==> src/rtl/button_pulse_repeat.sv <==
// rtl/button_pulse_repeat.sv - per-button press pulse, hold detect and auto-repeat
// Converts debounced button levels into single-cycle command pulses plus a held flag.
module button_pulse_repeat #(
    parameter int N             = 4,
    parameter int HOLD_CYCLES   = 50000000,
    parameter int REPEAT_CYCLES = 10000000,
    parameter int REPEAT_EN     = 1
) (
    input  logic         clk,
    input  logic         reset,
    input  logic         en,
    input  logic [N-1:0] btn_in,
    output logic [N-1:0] pulse,
    output logic [N-1:0] held,
    output logic         any_pulse
);

    localparam int MAX_CYCLES = (HOLD_CYCLES > REPEAT_CYCLES) ? HOLD_CYCLES : REPEAT_CYCLES;
    localparam int CW         = $clog2(MAX_CYCLES) + 1;
    localparam logic [CW-1:0] HOLD_TC   = CW'(HOLD_CYCLES - 1);
    localparam logic [CW-1:0] REPEAT_TC = CW'(REPEAT_CYCLES - 1);
    localparam logic          RPT_ON    = (REPEAT_EN != 0);

    typedef enum logic [1:0] {
        S_IDLE,
        S_PRESSED,
        S_REPEAT
    } state_t;

    // Resets to all ones so a button held through reset is not seen as a new press.
    logic [N-1:0] btn_q;

    always_ff @(posedge clk or posedge reset) begin
        if (reset) begin
            btn_q <= '1;
        end else begin
            btn_q <= btn_in;
        end
    end

    for (genvar i = 0; i < N; i++) begin : g_ch
        state_t        state;
        logic [CW-1:0] cnt;
        logic          pulse_r;
        logic          held_r;
        logic          press;

        assign press = btn_in[i] & ~btn_q[i] & en;

        always_ff @(posedge clk or posedge reset) begin
            if (reset) begin
                state   <= S_IDLE;
                cnt     <= '0;
                pulse_r <= 1'b0;
                held_r  <= 1'b0;
            end else begin
                pulse_r <= 1'b0;
                if (!en) begin
                    state  <= S_IDLE;
                    cnt    <= '0;
                    held_r <= 1'b0;
                end else begin
                    case (state)
                        S_IDLE: begin
                            if (press) begin
                                pulse_r <= 1'b1;
                                cnt     <= '0;
                                state   <= S_PRESSED;
                            end
                        end
                        S_PRESSED: begin
                            // Release wins over terminal count on the same edge.
                            if (!btn_in[i]) begin
                                cnt   <= '0;
                                state <= S_IDLE;
                            end else if (cnt == HOLD_TC) begin
                                held_r  <= 1'b1;
                                cnt     <= '0;
                                pulse_r <= RPT_ON;
                                state   <= S_REPEAT;
                            end else begin
                                cnt <= cnt + CW'(1);
                            end
                        end
                        S_REPEAT: begin
                            if (!btn_in[i]) begin
                                held_r <= 1'b0;
                                cnt    <= '0;
                                state  <= S_IDLE;
                            end else if (RPT_ON) begin
                                if (cnt == REPEAT_TC) begin
                                    pulse_r <= 1'b1;
                                    cnt     <= '0;
                                end else begin
                                    cnt <= cnt + CW'(1);
                                end
                            end
                        end
                        default: begin
                            state  <= S_IDLE;
                            cnt    <= '0;
                            held_r <= 1'b0;
                        end
                    endcase
                end
            end
        end

        assign pulse[i] = pulse_r;
        assign held[i]  = held_r;
    end

    assign any_pulse = |pulse;

endmodule

==> config.mk <==
export PLATFORM = ihp-sg13g2
export DESIGN_NAME = button_pulse_repeat
export DESIGN_NICKNAME = d
export VERILOG_FILES = /design/src/rtl/button_pulse_repeat.sv
export SDC_FILE = /design/constraint.sdc
export NUM_CORES = 1
export LEC_CHECK = 0
export BUFFER_PORTS_ARGS = -buffer_cell sg13g2_buf_2
export CAP_MARGIN = 25
export CELL_PAD_IN_SITES_DETAIL_PLACEMENT = 0
export CELL_PAD_IN_SITES_GLOBAL_PLACEMENT = 1
export CORE_MARGIN = 20
export CORE_UTILIZATION = 50
export DETAILED_ROUTE_END_ITERATION = 7
export PLACE_DENSITY_LB_ADDON = 0.1
export SLEW_MARGIN = 40
export SYNTH_ARGS = -nofsm -noshare
export SYNTH_HDL_FRONTEND = slang
export SYNTH_SLANG_ARGS = --single-unit
export TNS_END_PERCENT = 50
==> constraint.sdc <==
create_clock -name clk -period 3.9 [get_ports clk]
set_input_delay 0.975 -clock clk [delete_from_list [all_inputs] [get_ports clk]]
set_output_delay 0.975 -clock clk [all_outputs]
set_load 0.02 [all_outputs]
==> ihp-sg13g2_excerpts/config.mk <==
# Excerpt of ihp-sg13g2/config.mk
# The design's config.mk overrides what is set with ?=.
export DONT_USE_CELLS += \
sg13g2_lgcp_1 \
sg13g2_sighold \
sg13g2_slgcp_1 \
sg13g2_dfrbp_2
export CORE_MARGIN ?= 17.5
export PLACE_DENSITY ?= 0.65
export MIN_ROUTING_LAYER    ?= Metal2
export MAX_ROUTING_LAYER    ?= Metal5
==> ihp-sg13g2_excerpts/tech.lef <==
# Excerpt of ihp-sg13g2/lef/sg13g2_tech.lef
LAYER Metal2
  TYPE ROUTING ;
  DIRECTION VERTICAL ;
  PITCH 0.48 ;
  WIDTH 0.20 ;
END Metal2
LAYER Metal3
  TYPE ROUTING ;
  DIRECTION HORIZONTAL ;
  PITCH 0.42 ;
  WIDTH 0.20 ;
END Metal3
LAYER Metal4
  TYPE ROUTING ;
  DIRECTION VERTICAL ;
  PITCH 0.48 ;
  WIDTH 0.20 ;
END Metal4
LAYER Metal5
  TYPE ROUTING ;
  DIRECTION HORIZONTAL ;
  PITCH 0.42 ;
  WIDTH 0.20 ;
END Metal5
# Excerpt of ihp-sg13g2/lef/sg13g2_stdcell.lef
SITE CoreSite
  CLASS CORE ;
  SIZE 0.48 BY 3.78 ;
END CoreSite
==> ihp-sg13g2_excerpts/setRC.tcl <==
# Excerpt of ihp-sg13g2/setRC.tcl
# kohm/um and pF/um, for estimates until the routed wires are extracted.
set_layer_rc -layer Metal2 -resistance 2.53519E-03 -capacitance 1.69121E-04
set_layer_rc -layer Metal3 -resistance 1.54329E-03 -capacitance 1.82832E-04
set_layer_rc -layer Metal4 -resistance 6.31424E-04 -capacitance 1.66454E-04
set_layer_rc -layer Metal5 -resistance 6.84051E-04 -capacitance 8.57431E-05
set_wire_rc -signal -resistance 2.07259E-03 -capacitance 1.73072E-04
set_wire_rc -clock -resistance 2.48603E-03 -capacitance 1.44812E-04
==> ihp-sg13g2_excerpts/cells.lib <==
/* Parts of the Liberty data used for synthesis and timing (excerpt, values as in the source).
   Cells: for some kinds of gate, the type with the most instances after synthesis of the first run.
   Some cells of the worst setup path after synthesis of the first run are included. Some of that
   path's arcs have their delay table, with only the index points near the path's slews and loads.
   Of an arc's conditions, only those that set its delay on the path are kept. Everything else is
   left out. */
/* ihp-sg13g2/lib/sg13g2_stdcell_typ_1p20V_25C.lib */
library (sg13g2_stdcell_typ_1p20V_25C) {
  delay_model : table_lookup;
  capacitive_load_unit (1,pf);
  leakage_power_unit : "1pW";
  time_unit : "1ns";
  voltage_unit : "1V";
  nom_temperature : 25;
  nom_voltage : 1.2;
  operating_conditions (sg13g2_stdcell_typ_1p20V_25C) {
    process : 1;
    temperature : 25;
    voltage : 1.2;
  }
  lu_table_template (TIMING_DELAY_7x7ds1) {
    variable_1 : input_net_transition;
    variable_2 : total_output_net_capacitance;
  }
  cell (sg13g2_a21o_1) {
    area : 12.7008;
    pin (X) {
      direction : "output";
      function : "((A1*A2)+B1)";
      timing () {
        related_pin : "A1";
        timing_sense : positive_unate;
        timing_type : combinational;
        when : "!B1";
        cell_rise (TIMING_DELAY_7x7ds1) {
          index_1 ("0.0186, 0.0966");
          index_2 ("0.001, 0.0234, 0.039");
          values ( \
            "0.0807687, 0.15146, 0.195473", \
            "0.116643, 0.187459, 0.231451" \
          );
        }
      }
      timing () {
        related_pin : "A2";
        timing_sense : positive_unate;
        timing_type : combinational;
        when : "!B1";
        cell_rise (TIMING_DELAY_7x7ds1) {
          index_1 ("0.0966, 0.174, 0.3294");
          index_2 ("0.001, 0.0234");
          values ( \
            "0.117911, 0.188922", \
            "0.142171, 0.214277", \
            "0.17877, 0.252846" \
          );
        }
      }
    }
    pin (A1) {
      direction : "input";
      capacitance : 0.00271758;
    }
    pin (A2) {
      direction : "input";
      capacitance : 0.00280734;
    }
    pin (B1) {
      direction : "input";
      capacitance : 0.00263163;
    }
  }
  cell (sg13g2_a21oi_1) {
    area : 9.072;
    pin (Y) {
      direction : "output";
      function : "!((A1*A2)+B1)";
      timing () {
        related_pin : "A1";
        timing_sense : negative_unate;
        timing_type : combinational;
        cell_fall (TIMING_DELAY_7x7ds1) {
          index_1 ("0.0186, 0.0966, 0.174");
          index_2 ("0.001, 0.0234");
          values ( \
            "0.0394872, 0.134277", \
            "0.0686326, 0.176287", \
            "0.0868663, 0.213236" \
          );
        }
      }
    }
    pin (A1) {
      direction : "input";
      capacitance : 0.00301392;
    }
    pin (A2) {
      direction : "input";
      capacitance : 0.00304949;
    }
    pin (B1) {
      direction : "input";
      capacitance : 0.00287829;
    }
  }
  cell (sg13g2_buf_2) {
    area : 9.072;
    pin (X) {
      direction : "output";
      function : "A";
      timing () {
        related_pin : "A";
        timing_sense : positive_unate;
        timing_type : combinational;
        cell_rise (TIMING_DELAY_7x7ds1) {
          index_1 ("0.0186, 0.0966");
          index_2 ("0.001, 0.0468");
          values ( \
            "0.0560683, 0.126202", \
            "0.0935084, 0.164723" \
          );
        }
      }
    }
    pin (A) {
      direction : "input";
      capacitance : 0.00261926;
    }
  }
  cell (sg13g2_dfrbpq_1) {
    area : 48.9888;
    cell_leakage_power : 510.516;
    pin (Q) {
      direction : "output";
      function : "IQ";
    }
    pin (CLK) {
      direction : "input";
      capacitance : 0.00276968;
    }
    pin (D) {
      direction : "input";
      capacitance : 0.00141962;
    }
    pin (RESET_B) {
      direction : "input";
      capacitance : 0.00508666;
    }
    ff (IQ,IQN) {
      clear : "RESET_B'";
      clocked_on : "CLK";
      next_state : "D";
    }
  }
  cell (sg13g2_nand2_1) {
    area : 7.2576;
    cell_leakage_power : 81.2456;
    pin (Y) {
      direction : "output";
      function : "!(A*B)";
    }
    pin (A) {
      direction : "input";
      capacitance : 0.00288593;
    }
    pin (B) {
      direction : "input";
      capacitance : 0.00297812;
    }
  }
  cell (sg13g2_nand4_1) {
    area : 10.8864;
    pin (Y) {
      direction : "output";
      function : "!(A*B*C*D)";
      timing () {
        related_pin : "C";
        timing_sense : negative_unate;
        timing_type : combinational;
        cell_fall (TIMING_DELAY_7x7ds1) {
          index_1 ("0.0186, 0.0966");
          index_2 ("0.001, 0.0234");
          values ( \
            "0.0791897, 0.257114", \
            "0.10484, 0.287102" \
          );
        }
      }
    }
    pin (A) {
      direction : "input";
      capacitance : 0.00287103;
    }
    pin (B) {
      direction : "input";
      capacitance : 0.00301034;
    }
    pin (C) {
      direction : "input";
      capacitance : 0.00302907;
    }
    pin (D) {
      direction : "input";
      capacitance : 0.00299934;
    }
  }
  cell (sg13g2_nor2_1) {
    area : 7.2576;
    cell_leakage_power : 82.9235;
    pin (Y) {
      direction : "output";
      function : "!(A+B)";
    }
    pin (A) {
      direction : "input";
      capacitance : 0.00304068;
    }
    pin (B) {
      direction : "input";
      capacitance : 0.00291906;
    }
  }
  cell (sg13g2_nor4_2) {
    area : 21.7728;
    pin (Y) {
      direction : "output";
      function : "!(A+B+C+D)";
      timing () {
        related_pin : "C";
        timing_sense : negative_unate;
        timing_type : combinational;
        cell_rise (TIMING_DELAY_7x7ds1) {
          index_1 ("0.0186, 0.0966, 0.174");
          index_2 ("0.001, 0.0468, 0.078");
          values ( \
            "0.0914896, 0.366506, 0.550948", \
            "0.115165, 0.392629, 0.577629", \
            "0.13108, 0.416917, 0.602156" \
          );
        }
      }
    }
    pin (A) {
      direction : "input";
      capacitance : 0.00575888;
    }
    pin (B) {
      direction : "input";
      capacitance : 0.00571716;
    }
    pin (C) {
      direction : "input";
      capacitance : 0.00567206;
    }
    pin (D) {
      direction : "input";
      capacitance : 0.00553397;
    }
  }
  cell (sg13g2_o21ai_1) {
    area : 9.072;
    cell_leakage_power : 126.64;
    pin (Y) {
      direction : "output";
      function : "!((A1+A2)*B1)";
    }
    pin (A1) {
      direction : "input";
      capacitance : 0.00337155;
    }
    pin (A2) {
      direction : "input";
      capacitance : 0.0033406;
    }
    pin (B1) {
      direction : "input";
      capacitance : 0.00320963;
    }
  }
  cell (sg13g2_or2_1) {
    area : 9.072;
    pin (X) {
      direction : "output";
      function : "(A+B)";
      timing () {
        related_pin : "B";
        timing_sense : positive_unate;
        timing_type : combinational;
        cell_rise (TIMING_DELAY_7x7ds1) {
          index_1 ("0.0186, 0.0966");
          index_2 ("0.001, 0.0234");
          values ( \
            "0.0521907, 0.117816", \
            "0.0863646, 0.152687" \
          );
        }
      }
    }
    pin (A) {
      direction : "input";
      capacitance : 0.00246875;
    }
    pin (B) {
      direction : "input";
      capacitance : 0.00229712;
    }
  }
  cell (sg13g2_xor2_1) {
    area : 14.5152;
    cell_leakage_power : 184.817;
    pin (X) {
      direction : "output";
      function : "(A^B)";
    }
    pin (A) {
      direction : "input";
      capacitance : 0.00574527;
    }
    pin (B) {
      direction : "input";
      capacitance : 0.00513561;
    }
  }
}
# Word-level counts from Yosys, hierarchy flattened
# Index checks and enable logic that the tools add are counted.
[totals]
register_bits = 128
elab_cells = 186
out_inout_bits = 9
[classes]
n_addsub = 4
mux = 100
bitwise_logic = 12
eq_ne = 40
n_reduce_logical = 13
[ops]
columns = ["cell", "count"]
rows = [
  ["27-bit two-way mux", 24],
  ["27-bit one-hot mux with 3 select lines", 4],
  ["27-bit by 1-bit adder with 27-bit output (second input constant)", 4],
  ["27-bit by 24-bit equality test with 1-bit output (second input constant)", 4],
  ["27-bit by 26-bit equality test with 1-bit output (second input constant)", 4],
  ["3-bit inequality test (second input constant)", 16],
  ["1-bit two-way mux", 40],
  ["2-bit two-way mux", 20],
  ["1-bit one-hot mux with 3 select lines", 8],
  ["2-bit one-hot mux with 3 select lines", 4],
  ["4-bit inequality test (second input constant)", 4],
  ["4-bit AND reduction", 4],
  ["3-bit AND reduction", 4],
  ["1-bit AND", 8],
  ["2-bit by 1-bit equality test with 1-bit output (second input constant)", 4],
  ["2-bit equality test (second input constant)", 4],
  ["2-bit logical NOT", 4],
  ["2-bit inequality test (second input constant)", 4],
  ["1-bit inverter", 4],
  ["4-bit OR reduction", 1],
]

# Logic depth before layout (Yosys ltp)
# Gate-level depths: netlist of the first run.
[logic_depth]
depth_word = 6
ltp_mapped = 10
mapped_depth_nobuf = 6

# Worst setup path before layout of the first run
# Ideal clock, no wire load.
[synth_path]
kind = "input -> register"
startpoint = "input port btn_in[2]"
endpoint = "register g_ch[2].cnt[26]"
stages = 9
slack_ns = 1.798
arrival_time_ns = 1.973
setup_ns = 0.128
required_ns = 3.772
cell_sequence = "buf_1 > a21o_1 > or2_1 > buf_2 > nand4_1 > buf_1 > nor4_2 > a21o_1 > a21oi_1"
[synth_between]
elab_chain_cells = 3
elab_cells_between_ends = 7
classes_between = "eq/ne (1); mux (4); bitwise (2)"
[synth_lines]
columns = ["element", "line", "rtl"]
rows = [
  ["start, declared", "12", "input logic [N-1:0] btn_in,"],
  ["27-bit two-way mux, or another cell as far along", "86", "if (!btn_in[i]) begin"],
  ["27-bit one-hot mux with 3 select lines / 1-bit AND (equally long branches)", "63, 48", ""],
  ["27-bit two-way mux / 3-bit inequality test (equally long branches)", "--", ""],
  ["end signal, assigned", "82", "cnt <= cnt + CW'(1);"],
  ["end signal, assigned", "95", "cnt <= cnt + CW'(1);"],
  ["end, declared", "43", "logic [CW-1:0] cnt;"],
]
# Several ways; a longest one is shown, not always the timed one.
# A chain may end at the register's enable or synchronous reset.

# Final worst setup path of the first run
[layout_path]
startpoint = "input port en"
endpoint = "register g_ch[2].cnt[26]"
[layout_between]
elab_chain_cells = 2
elab_cells_between_ends = 3
classes_between = "eq/ne (1); mux (1); bitwise (1)"
[layout_lines]
columns = ["element", "line", "rtl"]
rows = [
  ["start, declared", "11", "input logic en,"],
  ["1-bit AND", "48", "assign press = btn_in[i] & ~btn_q[i] & en;"],
  ["3-bit inequality test (no source line)", "--", ""],
]
# Several ways; a longest one is shown, not always the timed one.

# Cells and area after synthesis of the first run, for the excerpt's cell types
[synth_cell_usage]
columns = ["cell", "count", "area_um2"]
rows = [
  ["dfrbpq_1", 128, 6270.6],
  ["nor2_1", 118, 856.4],
  ["nand2_1", 61, 442.7],
  ["xor2_1", 54, 783.8],
  ["o21ai_1", 44, 399.2],
  ["nand4_1", 37, 402.8],
  ["a21oi_1", 27, 244.9],
  ["a21o_1", 12, 152.4],
  ["nor4_2", 8, 174.2],
  ["buf_2", 8, 72.6],
  ["or2_1", 2, 18.1],
  ["types not in the excerpt (26)", 276, 2801.3],
  ["all cells", 775, 12619.0],
]

# Slew, load and delay along the worst setup path after synthesis of the first run
# Ideal clock, no wire load.
[synth_launch]
kind = "input -> register"
port_arrival_ns = 0.9750
[synth_path_arcs]
columns = ["cell", "pins", "edges", "input_slew_ns", "fanout", "output_load_pF", "arc_delay_ns", "t_out_ns"]
rows = [
  ["buf_1", "A to X", "rise to rise", 0.0000, 7, 0.0203, 0.0982, 1.0732],
  ["a21o_1", "A1 to X", "rise to rise", 0.0912, 2, 0.0059, 0.1296, 1.2028],
  ["or2_1", "B to X", "rise to rise", 0.0407, 1, 0.0027, 0.0668, 1.2696],
  ["buf_2", "A to X", "rise to rise", 0.0236, 8, 0.0261, 0.0969, 1.3665],
  ["nand4_1", "C to Y", "rise to fall", 0.0638, 1, 0.0022, 0.1040, 1.4705],
  ["buf_1", "A to X", "fall to fall", 0.0810, 7, 0.0255, 0.1400, 1.6105],
  ["nor4_2", "C to Y", "fall to rise", 0.0865, 3, 0.0111, 0.1730, 1.7835],
  ["a21o_1", "A2 to X", "rise to rise", 0.1594, 1, 0.0030, 0.1440, 1.9275],
  ["a21oi_1", "A1 to Y", "rise to fall", 0.0308, 1, 0.0014, 0.0459, 1.9734],
]
[synth_path_end]
arrival_time_ns = 1.9734
required_ns = 3.7716
slack_ns = 1.7983

==> results_dict.tcl, run 1 <==
set metrics [dict create \
    cp.required_ns 4.13 \
    cts_tree "done" \
    antennaDiodeCount 0 \
    vdd_drop_max_mv 3.881 \
    routed_wl_um 20020 \
    synthMostInstantiatedCell "dfrbpq_1" \
    leakage_nw 731.7 \
    fin_crit_ns 2.123 \
    holdWs_ns 0.3112 \
    cts-resized-gates 0 \
    synth_area_leaders "dfrbpq_1, nor2_1, xor2_1" \
    synth_warnings 1 \
    yosys-top-cells-count "dfrbpq_1, nor2_1, nand2_1" \
    critPathLaunchType "input pin" \
    combPwrFrac_pct 2.6 \
    violations "fanout limit" \
    via_count 5329 \
    syn_to_final_growth_pct 11.46 \
    yosysTopAreaCellShare_pct 49.69 \
    nWellTaps 0 \
    place_congestion 0.4608 \
    critical_path_class "input pin to register" \
    cp_max_fo 8 \
    grt_max_degree 17 \
    setup_tns_ns 0 \
    drcViolationCount 0 \
    cts_hold_buffers 0 \
    hold_viol 0 \
    syn_area_sq_mm 0.01262 \
    grt_pass1_wl_um 33280 \
    dr_wl_metal4_um 336 \
    drv_fanout 1 \
    max_freq_ghz 0.4710 \
    cts_buffers 49 \
    first_global_vias 5480 \
    rsz0062_at_grt "false" \
    drv_slew 0 \
    setup_violations 0 \
    die_area_sq_mm 0.03955 \
    outcome "complete, but fails checks" \
    port_buffers 15 \
    grt_use_metal4_pct 0 \
    yosysTopAreaCell "dfrbpq_1" \
    place_hpwl_um 14440 \
    clkPwrFrac_pct 47.2 \
    r2r_setup_slack_ns 2.11 \
    slew_headroom_pct 82.13 \
    p_int_mw 3.030 \
    grt_use_metal3_pct 10.98 \
    p_seq_share_pct 50.2 \
    grtUsagemetal2_pct 18.07 \
    syn_area_per_cell_sq_um 16.28 \
    endpoint_kind "register" \
    wl_per_cell_um 24.36 \
    instances_no_fill 822 \
    ys_ff_latch 128 \
    firstDrtPassIters 4 \
    cp_slowest_cell "nand4_1" \
    ys_types 37 \
    clk_latency_ns 0.36 \
    swShare_pct 15.40 \
    htree_levels 5 \
    hold_class "register to register" \
    boundaryPins 16 \
    die_h_um 198.9 \
    synth_nets 782 \
    crit_chain "buf_2 -> buf_1 -> nand2b_1 -> or2_1 -> nand4_1 -> nor4_2 -> a21o_1 -> a21oi_1" \
    busiest_layer "Metal2" \
    critPathArrivalTime_ns 2.35 \
    initial_utilization_pct 51.40 \
    detailed_place.area_sq_mm 0.01256 \
    final_antenna_net_count 0 \
    die_x_um 198.9 \
    core_area_sq_mm 0.02455 \
    rows 41 \
    skew_ns 0.004393 \
    synthFlopType "dfrbpq_1" \
    final.period_utilization_pct 54.44 \
    drtIter0Drc 286 \
    design_area_sq_mm 0.01407 \
    synth_cells 775 \
    worst_slew_pin_slew_ns 0.4481 \
    track_usage_pct 7.062 \
    antenna_found_initial 0 \
    fin_total_pwr_mw 3.582 \
    cts_buffer_depth 3 \
    slowest_delay_ns 0.38 \
    cts_setup_buffers 0 \
    power_density_mw_per_mm2 254.7 \
    synth-seq-area-share_pct 49.69 \
    p_sw_mw 0.5518 \
    metal3_length_um 8709 \
    maxCapViolCount 0 \
    path_clk_slew_ns 0.02 \
    drive_above_1_share_pct 10.58 \
    grt-ovfl-total 0 \
    wl_metal2_um 10970 \
    nets 831 \
    placed_cells 773 \
    cts_sinks 128 \
    cts-root-buf "buf_8" \
    vias_per_cell 6.483 \
]
-- logic make-up (layout without fill, tap and decap cells) --
| kind of cell | Yosys count | count (layout) | share of synthesized area [%] |
|---|---|---|---|
| compound gates | 90 | 90 | 7.001 |
| xor+xnor | 83 | 83 | 9.547 |
| buf+inv | 76 | 123 | 4.544 |
| flops | 128 | 128 | 49.69 |
| mux | 1 | 1 | 0.1438 |
| simple gates | 397 | 397 | 29.07 |
-- metal layers --
metal,vias to the layer above,part of all wire [%]
Metal1,2838,-
Metal2,2427,55
Metal3,64,44
Metal4,0,1.7
Metal5,-,0
-- area by class of cell --
cell class	instances	area [sq um]
fillers	1316	10480
flip-flops and latches	128	6271
multi-input cells	571	5775
clock buffers	49	1504
repair buffers	47	368.3
inverters	27	147.0
-- critical path: cells and delay by family --
family | cells | cell delay (ns)
AND/OR/NAND/NOR | 4 | 0.96
buffers and inverters | 2 | 0.21
AO/OA/AOI/OAI | 2 | 0.21
-- final timing paths --
path | start | end | cells past startpoint
min | g_ch[1].cnt[1]$_DFFE_PP0P_ | g_ch[1].cnt[1]$_DFFE_PP0P_ | 2
max in group asynchronous | reset | g_ch[0].cnt[15]$_DFFE_PP0P_ | 6
max | en | g_ch[2].cnt[26]$_DFFE_PP0P_ | 8
min in group asynchronous | reset | g_ch[2].state[0]$_DFFE_PP0P_ | 2
max reg2reg | g_ch[1].cnt[2]$_DFFE_PP0P_ | g_ch[1].cnt[19]$_DFFE_PP0P_ | 6
min reg2reg | g_ch[1].cnt[1]$_DFFE_PP0P_ | g_ch[1].cnt[1]$_DFFE_PP0P_ | 2
-- sequential cells by signal (all words and copies together) (netlist names) --
register	cells
g_ch.held_r	4
btn_q	4
g_ch.pulse_r	4
g_ch.cnt	108
g_ch.state	8
-- power by group through the flow --
| stage | combinational [mW] | sequential [mW] | clock, mW |
|---|---|---|---|
| floorplan | 0.0692 | 1.82 | 0 |
| global placement | 0.0936 | 1.81 | 0 |
| detailed placement | 0.0946 | 1.81 | 0 |
| CTS | 0.0952 | 1.80 | 1.71 |
| global route | 0.106 | 1.80 | 1.77 |
| finish | 0.0939 | 1.80 | 1.69 |
-- stage by stage --
step | utilization, % | setup WS (ns)
6_report | 57.29 | 1.777
5_1_grt | 57.29 | 1.643
4_1_cts | 57.29 | 1.811
3_5_place_dp | 51.17 | 1.420
3_3_place_gp | 51.17 | 1.479
2_1_floorplan | - | 0.5282
-- placed cells by master (no fill, tap or decap) --
cell type / synthesis / routed
and4_1: 7 / 7
mux2_1: 1 / 1
a21oi_1: 27 / 27
dfrbpq_1: 128 / 128
inv_1: 27 / 27
or4_1: 10 / 10
nand3b_1: 2 / 2
nand3_1: 42 / 42
buf_16: 0 / 16
and3_2: 2 / 2
nor4_2: 8 / 8
buf_2: 8 / 15
nor2_2: 3 / 3
o21ai_1: 44 / 44
nor3_1: 25 / 25
or2_1: 2 / 2
nand2_1: 61 / 61
a21o_1: 12 / 12
and2_2: 1 / 1
or4_2: 1 / 1
and3_1: 10 / 10
nand4_1: 37 / 37
xnor2_1: 29 / 29
nand2b_1: 14 / 14
nor4_1: 10 / 10
and4_2: 1 / 1
buf_1: 37 / 32
a22oi_1: 4 / 4
nor2b_1: 17 / 17
buf_8: 3 / 33
nor2_1: 118 / 118
a21oi_2: 2 / 2
or3_1: 1 / 1
and2_1: 20 / 20
a221oi_1: 1 / 1
nor3_2: 5 / 5
xor2_1: 54 / 54
No activity file was read; power rests on OpenSTA's default activity.
==> inputs of run 2 (changes only) <==
Settings changed: ABC_AREA set to 1, CORE_UTILIZATION 50 to 44.
Clock period 3.9 ns to 1.9 ns, I/O delays scaled along.
==> results_dict.tcl, run 2 <==
set metrics [dict create \
    cts_setup_buffers 0 \
    core_area_sq_mm 0.02692 \
    syn_area_sq_mm 0.01209 \
    antenna_found_initial 0 \
    final_common_cell "inv_1" \
    skew_ns 0.005039 \
    cts_tree "done" \
    swShare_pct 18.88 \
    firstDrtPassIters 4 \
    wl_per_cell_um 22.66 \
    place_hpwl_um 15980 \
    boundaryPins 16 \
    power_density_mw_per_mm2 576.0 \
    seq_area_sq_mm 0.006271 \
    outcome "complete, but fails checks" \
    die_h_um 205.8 \
    drive_above_1_share_pct 13.00 \
    max_freq_ghz 0.6148 \
    synth_nets 847 \
    cts-root-buf "buf_8" \
    maxCapViolCount 0 \
    cts_buffers 49 \
    port_buffers 15 \
    synth_warnings 1 \
    cts_hold_buffers 0 \
    die_area_sq_mm 0.04234 \
    design_area_sq_mm 0.01391 \
    cp_max_fo 6 \
    first_global_vias 5949 \
    cts-resized-gates 0 \
    p_seq_share_pct 48.5 \
    critical_path_class "register to register" \
    clk_latency_ns 0.37 \
    detailed_place.area_sq_mm 0.01241 \
    drtIter0Drc 225 \
    setup_tns_ns 0 \
    drv_slew 0 \
    cts_buffer_depth 3 \
    ys_ff_latch 128 \
    final.period_utilization_pct 85.60 \
    yosysTopAreaCellShare_pct 51.86 \
    rr_worst_depth 9 \
    nWellTaps 0 \
    grt-ovfl-total 0 \
    yosysTopAreaCell "dfrbpq_1" \
    via_count 5666 \
    violations "fanout limit" \
    leakage_nw 875.3 \
    grt_use_metal3_pct 11.71 \
    p_sw_mw 1.513 \
    critPathLaunchType "register" \
    htree_levels 5 \
    busiest_layer "Metal2" \
    grt_use_metal4_pct 0 \
    initial_utilization_pct 44.92 \
    grt_max_degree 17 \
    n_fill_cell 1579 \
    synth_cells 840 \
    drv_fanout 1 \
    slew_headroom_pct 84.75 \
    hold_class "input pin to register" \
    synth-seq-area-share_pct 51.86 \
    syn_to_final_growth_pct 15.08 \
    final_antenna_net_count 0 \
    rsz0062_at_grt "false" \
    fin_crit_ns 1.626 \
    endpoint_kind "register" \
    routed_wl_um 21100 \
    combPwrFrac_pct 8.0 \
    cp.required_ns 2.14 \
    antennaDiodeCount 0 \
    mostFrequentLayoutCells "inv_1, nor2_1, dfrbpq_1" \
    synthMostInstantiatedCell "inv_1" \
    fin_total_pwr_mw 8.015 \
    syn_area_per_cell_sq_um 14.39 \
    rows 43 \
    place_congestion 0.4649 \
    grtUsagemetal2_pct 16.99 \
    top_register "g_ch.cnt" \
    setup_violations 0 \
    hold_viol 0 \
    largest_reg_flops 108 \
    critPathArrivalTime_ns 1.87 \
    ys_types 30 \
    vias_per_cell 6.086 \
    grt_pass1_wl_um 34880 \
    path_clk_slew_ns 0.02 \
    synth_area_leaders "dfrbpq_1, nor2_1, nand2_1" \
    holdWs_ns 0.2443 \
    vdd_drop_max_mv 7.891 \
    synthFlopType "dfrbpq_1" \
    top_regs "g_ch.cnt: 108 flops, g_ch.state: 8 flops" \
    instances_no_fill 931 \
    p_int_mw 6.501 \
    die_x_um 205.8 \
    nets 940 \
    drcViolationCount 0 \
    cts_sinks 128 \
    clkPwrFrac_pct 43.5 \
    multi_input_area_sq_mm 0.004939 \
    whs_path_depth 2 \
    track_usage_pct 7.031 \
    yosys-top-cells-count "inv_1, nor2_1, dfrbpq_1" \
    placed_cells 882 \
    worst_slew_pin_slew_ns 0.3824 \
]
## run 2: changes by cell type after synthesis, moves of 27 or more
cell	change
inv_1	+104
nand2_1	+56
nor3_1	+61
o21ai_1	-27
xnor2_1	-27
xor2_1	-54
## run 2: cells by family after synthesis
group                  synth area share, %
AO/OA/AOI/OAI                        5.987
XOR/XNOR                            0.2401
buffers and inverters                7.293
flip-flops                           51.86
AND/OR/NAND/NOR                      34.62
## run 2: path summary, 6_finish.rpt
| kind | from | to | slack (ns) |
|---|---|---|---|
| max reg2reg | g_ch[1].cnt[24]$_DFFE_PP0P_ | g_ch[1].pulse_r$_DFF_PP0_ | 0.27 |
| max in group asynchronous | reset | g_ch[1].cnt[5]$_DFFE_PP0P_ | 0.98 |
| min | btn_in[0] | btn_q[0]$_DFF_PP1_ | 0.24 |
| max | g_ch[1].cnt[24]$_DFFE_PP0P_ | g_ch[1].pulse_r$_DFF_PP0_ | 0.27 |
| min reg2reg | g_ch[3].cnt[3]$_DFFE_PP0P_ | g_ch[3].cnt[3]$_DFFE_PP0P_ | 0.30 |
| min in group asynchronous | reset | g_ch[3].cnt[7]$_DFFE_PP0P_ | 0.39 |
## run 2: cell type report
cell class / instances / share of cell area [%]
inverters: 138 / 5.503
flip-flops and latches: 128 / 45.06
multi-input cells: 560 / 35.49
clock buffers: 49 / 10.81
repair buffers: 56 / 3.129
## run 2: power groups by stage
| stage | clock network, mW | registers, mW | logic (mW) |
|---|---|---|---|
| final | 3.49 | 3.89 | 0.639 |
| after global routing | 3.66 | 3.89 | 0.726 |
| after CTS | 3.52 | 3.89 | 0.651 |
| after detailed placement | 0 | 3.92 | 0.646 |
| after global placement | 0 | 3.91 | 0.641 |
| after floorplan | 0 | 3.90 | 0.430 |
## run 2: through the flow
stage          worst slack, ns  utilization (%)
2_1_floorplan          0.09643                -
3_3_place_gp            0.1511            46.11
3_5_place_dp           0.09322            46.11
4_1_cts                 0.2784            51.70
5_1_grt                 0.1319            51.70
6_report                0.2735            51.70
## run 2: worst max-delay path, stage by stage (launching register included)
cell and delay (ns):
dfrbpq_1 0.22, nor4_1 0.26, nand3_1 0.14, nor4_1 0.21, nand2_1 0.11, a21oi_1 0.14, nand2_1 0.14, inv_2 0.12
nand2_1 0.11, nand2_1 0.06
## run 2: routing by layer
layer   wire, um  vias up
Metal1         -     3005
Metal2     11300     2593
Metal3      9570       66
Metal4       215        2
Metal5         7        -
==> inputs of run 3 (changes only) <==
Settings changed: CORE_UTILIZATION 44 to 49.
Clock period 1.9 ns to 1.8 ns, I/O delays scaled along.
==> results_dict.tcl, run 3 (synthesis results as in run 2) <==
set metrics [dict create \
    outcome "complete, but fails checks" \
    violations "fanout limit" \
    multi_input_area_sq_mm 0.004950 \
    mostFrequentLayoutCells "inv_1, nor2_1, dfrbpq_1" \
    cts_hold_buffers 0 \
    largest_reg_flops 108 \
    max_freq_ghz 0.6349 \
    first_global_vias 5728 \
    final_antenna_net_count 0 \
    path_clk_slew_ns 0.02 \
    cts_sinks 128 \
    via_count 5587 \
    rows 40 \
    antenna_found_initial 0 \
    critPathLaunchType "register" \
    grtUsagemetal2_pct 18.77 \
    grt_use_metal4_pct 0 \
    maxCapViolCount 0 \
    syn_to_final_growth_pct 15.22 \
    leakage_nw 680.3 \
    die_area_sq_mm 0.03884 \
    track_usage_pct 7.426 \
    rsz0062_at_grt "false" \
    nets 939 \
    grt-ovfl-total 0 \
    detailed_place.area_sq_mm 0.01242 \
    critPathArrivalTime_ns 1.82 \
    worst_slew_pin_slew_ns 0.3573 \
    holdWs_ns 0.2127 \
    drive_above_1_share_pct 13.55 \
    top_regs "g_ch.cnt: 108 flops, g_ch.state: 8 flops" \
    drtIter0Drc 250 \
    min_to "btn_q[0]$_DFF_PP1_" \
    final_common_cell "inv_1" \
    nWellTaps 0 \
    busiest_layer "Metal2" \
    final.period_utilization_pct 87.50 \
    worstReg2RegStart "g_ch[1].cnt[24]$_DFFE_PP0P_" \
    cts_tree "done" \
    endpoint_kind "register" \
    wl_per_cell_um 22.15 \
    vdd_drop_max_mv 12.75 \
    drv_fanout 1 \
    seq_area_sq_mm 0.006271 \
    initial_utilization_pct 51.10 \
    r2r_end "g_ch[1].pulse_r$_DFF_PP0_" \
    cts_setup_buffers 0 \
    setup_tns_ns 0 \
    grt_use_metal3_pct 11.72 \
    cts_buffers 49 \
    cts-root-buf "buf_8" \
    hold_viol 0 \
    die_x_um 197.1 \
    cts-resized-gates 0 \
    design_area_sq_mm 0.01393 \
    dr_wl_metal4_um 457 \
    wl_metal2_um 11060 \
    whs_path_depth 2 \
    firstDrtPassIters 4 \
    skew_ns 0.005713 \
    boundaryPins 16 \
    port_buffers 15 \
    die_h_um 197.1 \
    slew_headroom_pct 85.75 \
    metal3_length_um 9087 \
    r2r_setup_slack_ns 0.22 \
    grt_pass1_wl_um 34380 \
    routed_wl_um 20600 \
    drcViolationCount 0 \
    top_register "g_ch.cnt" \
    htree_levels 5 \
    grt_max_degree 17 \
    place_congestion 0.4724 \
    cts_buffer_depth 3 \
    fin_total_pwr_mw 8.447 \
    critical_path_class "register to register" \
    core_area_sq_mm 0.02366 \
    hold_class "input pin to register" \
    rr_worst_depth 9 \
    cp_max_fo 6 \
    cp.required_ns 2.05 \
    antennaDiodeCount 0 \
    final_core_util_pct 58.88 \
    n_fill_cell 1280 \
    worstHoldStart "btn_in[0]" \
    drv_slew 0 \
    power_density_mw_per_mm2 606.4 \
    vias_per_cell 6.008 \
    place_hpwl_um 15680 \
    setup_violations 0 \
    clk_latency_ns 0.37 \
    fin_crit_ns 1.575 \
]
[run 3: layer usage]
metal	share of wire (%)	vias to the layer above
Metal1	-	3015
Metal5	0	-
Metal4	2.2	0
Metal3	44	89
Metal2	54	2483
[run 3: power breakdown]
part	total, mW	internal (mW)	switching, mW
logic	0.674	0.188	0.486
clock network	3.67	2.63	1.04
registers	4.11	4.05	0.0591
total	8.45	6.86	1.58
[run 3: worst max-delay path by stage]
stage                           startpoint                      endpoint  slack (ns)  cells past startpoint
2_1_floorplan                        reset            btn_q[0]$_DFF_PP1_        0.02                      1
3_3_place_gp                            en   g_ch[2].cnt[26]$_DFFE_PP0P_         0.1                     14
3_5_place_dp                            en   g_ch[2].cnt[26]$_DFFE_PP0P_        0.04                     13
4_1_cts        g_ch[1].cnt[24]$_DFFE_PP0P_  g_ch[1].state[0]$_DFFE_PP0P_        0.15                      9
5_1_grt        g_ch[0].cnt[24]$_DFFE_PP0P_   g_ch[0].cnt[12]$_DFFE_PP0P_        0.03                     10
6_report       g_ch[1].cnt[24]$_DFFE_PP0P_     g_ch[1].pulse_r$_DFF_PP0_        0.22                      9
[run 3: through the flow]
step                      worst slack [ns]  instances
final                               0.2249        930
after global routing               0.03320        930
after CTS                           0.1499        930
after detailed placement           0.04145        881
after global placement             0.09856        881
after floorplan                    0.02143        840
[run 3: area by class of cell]
type                    instances  share of cell area (%)
clock buffers                  49                   10.80
inverters                     138                   5.496
multi-input cells             560                   35.53
flip-flops and latches        128                   45.01
repair buffers                 55                   3.165
[run 3: worst max-delay path, cell delays in order, from the launching register on]
cell,delay (ns)
dfrbpq_1,0.22
nor4_1,0.28
nand3_1,0.16
nor4_2,0.16
nand2_1,0.10
a21oi_1,0.14
nand2_1,0.14
inv_2,0.11
nand2_1,0.09
nand2_1,0.04
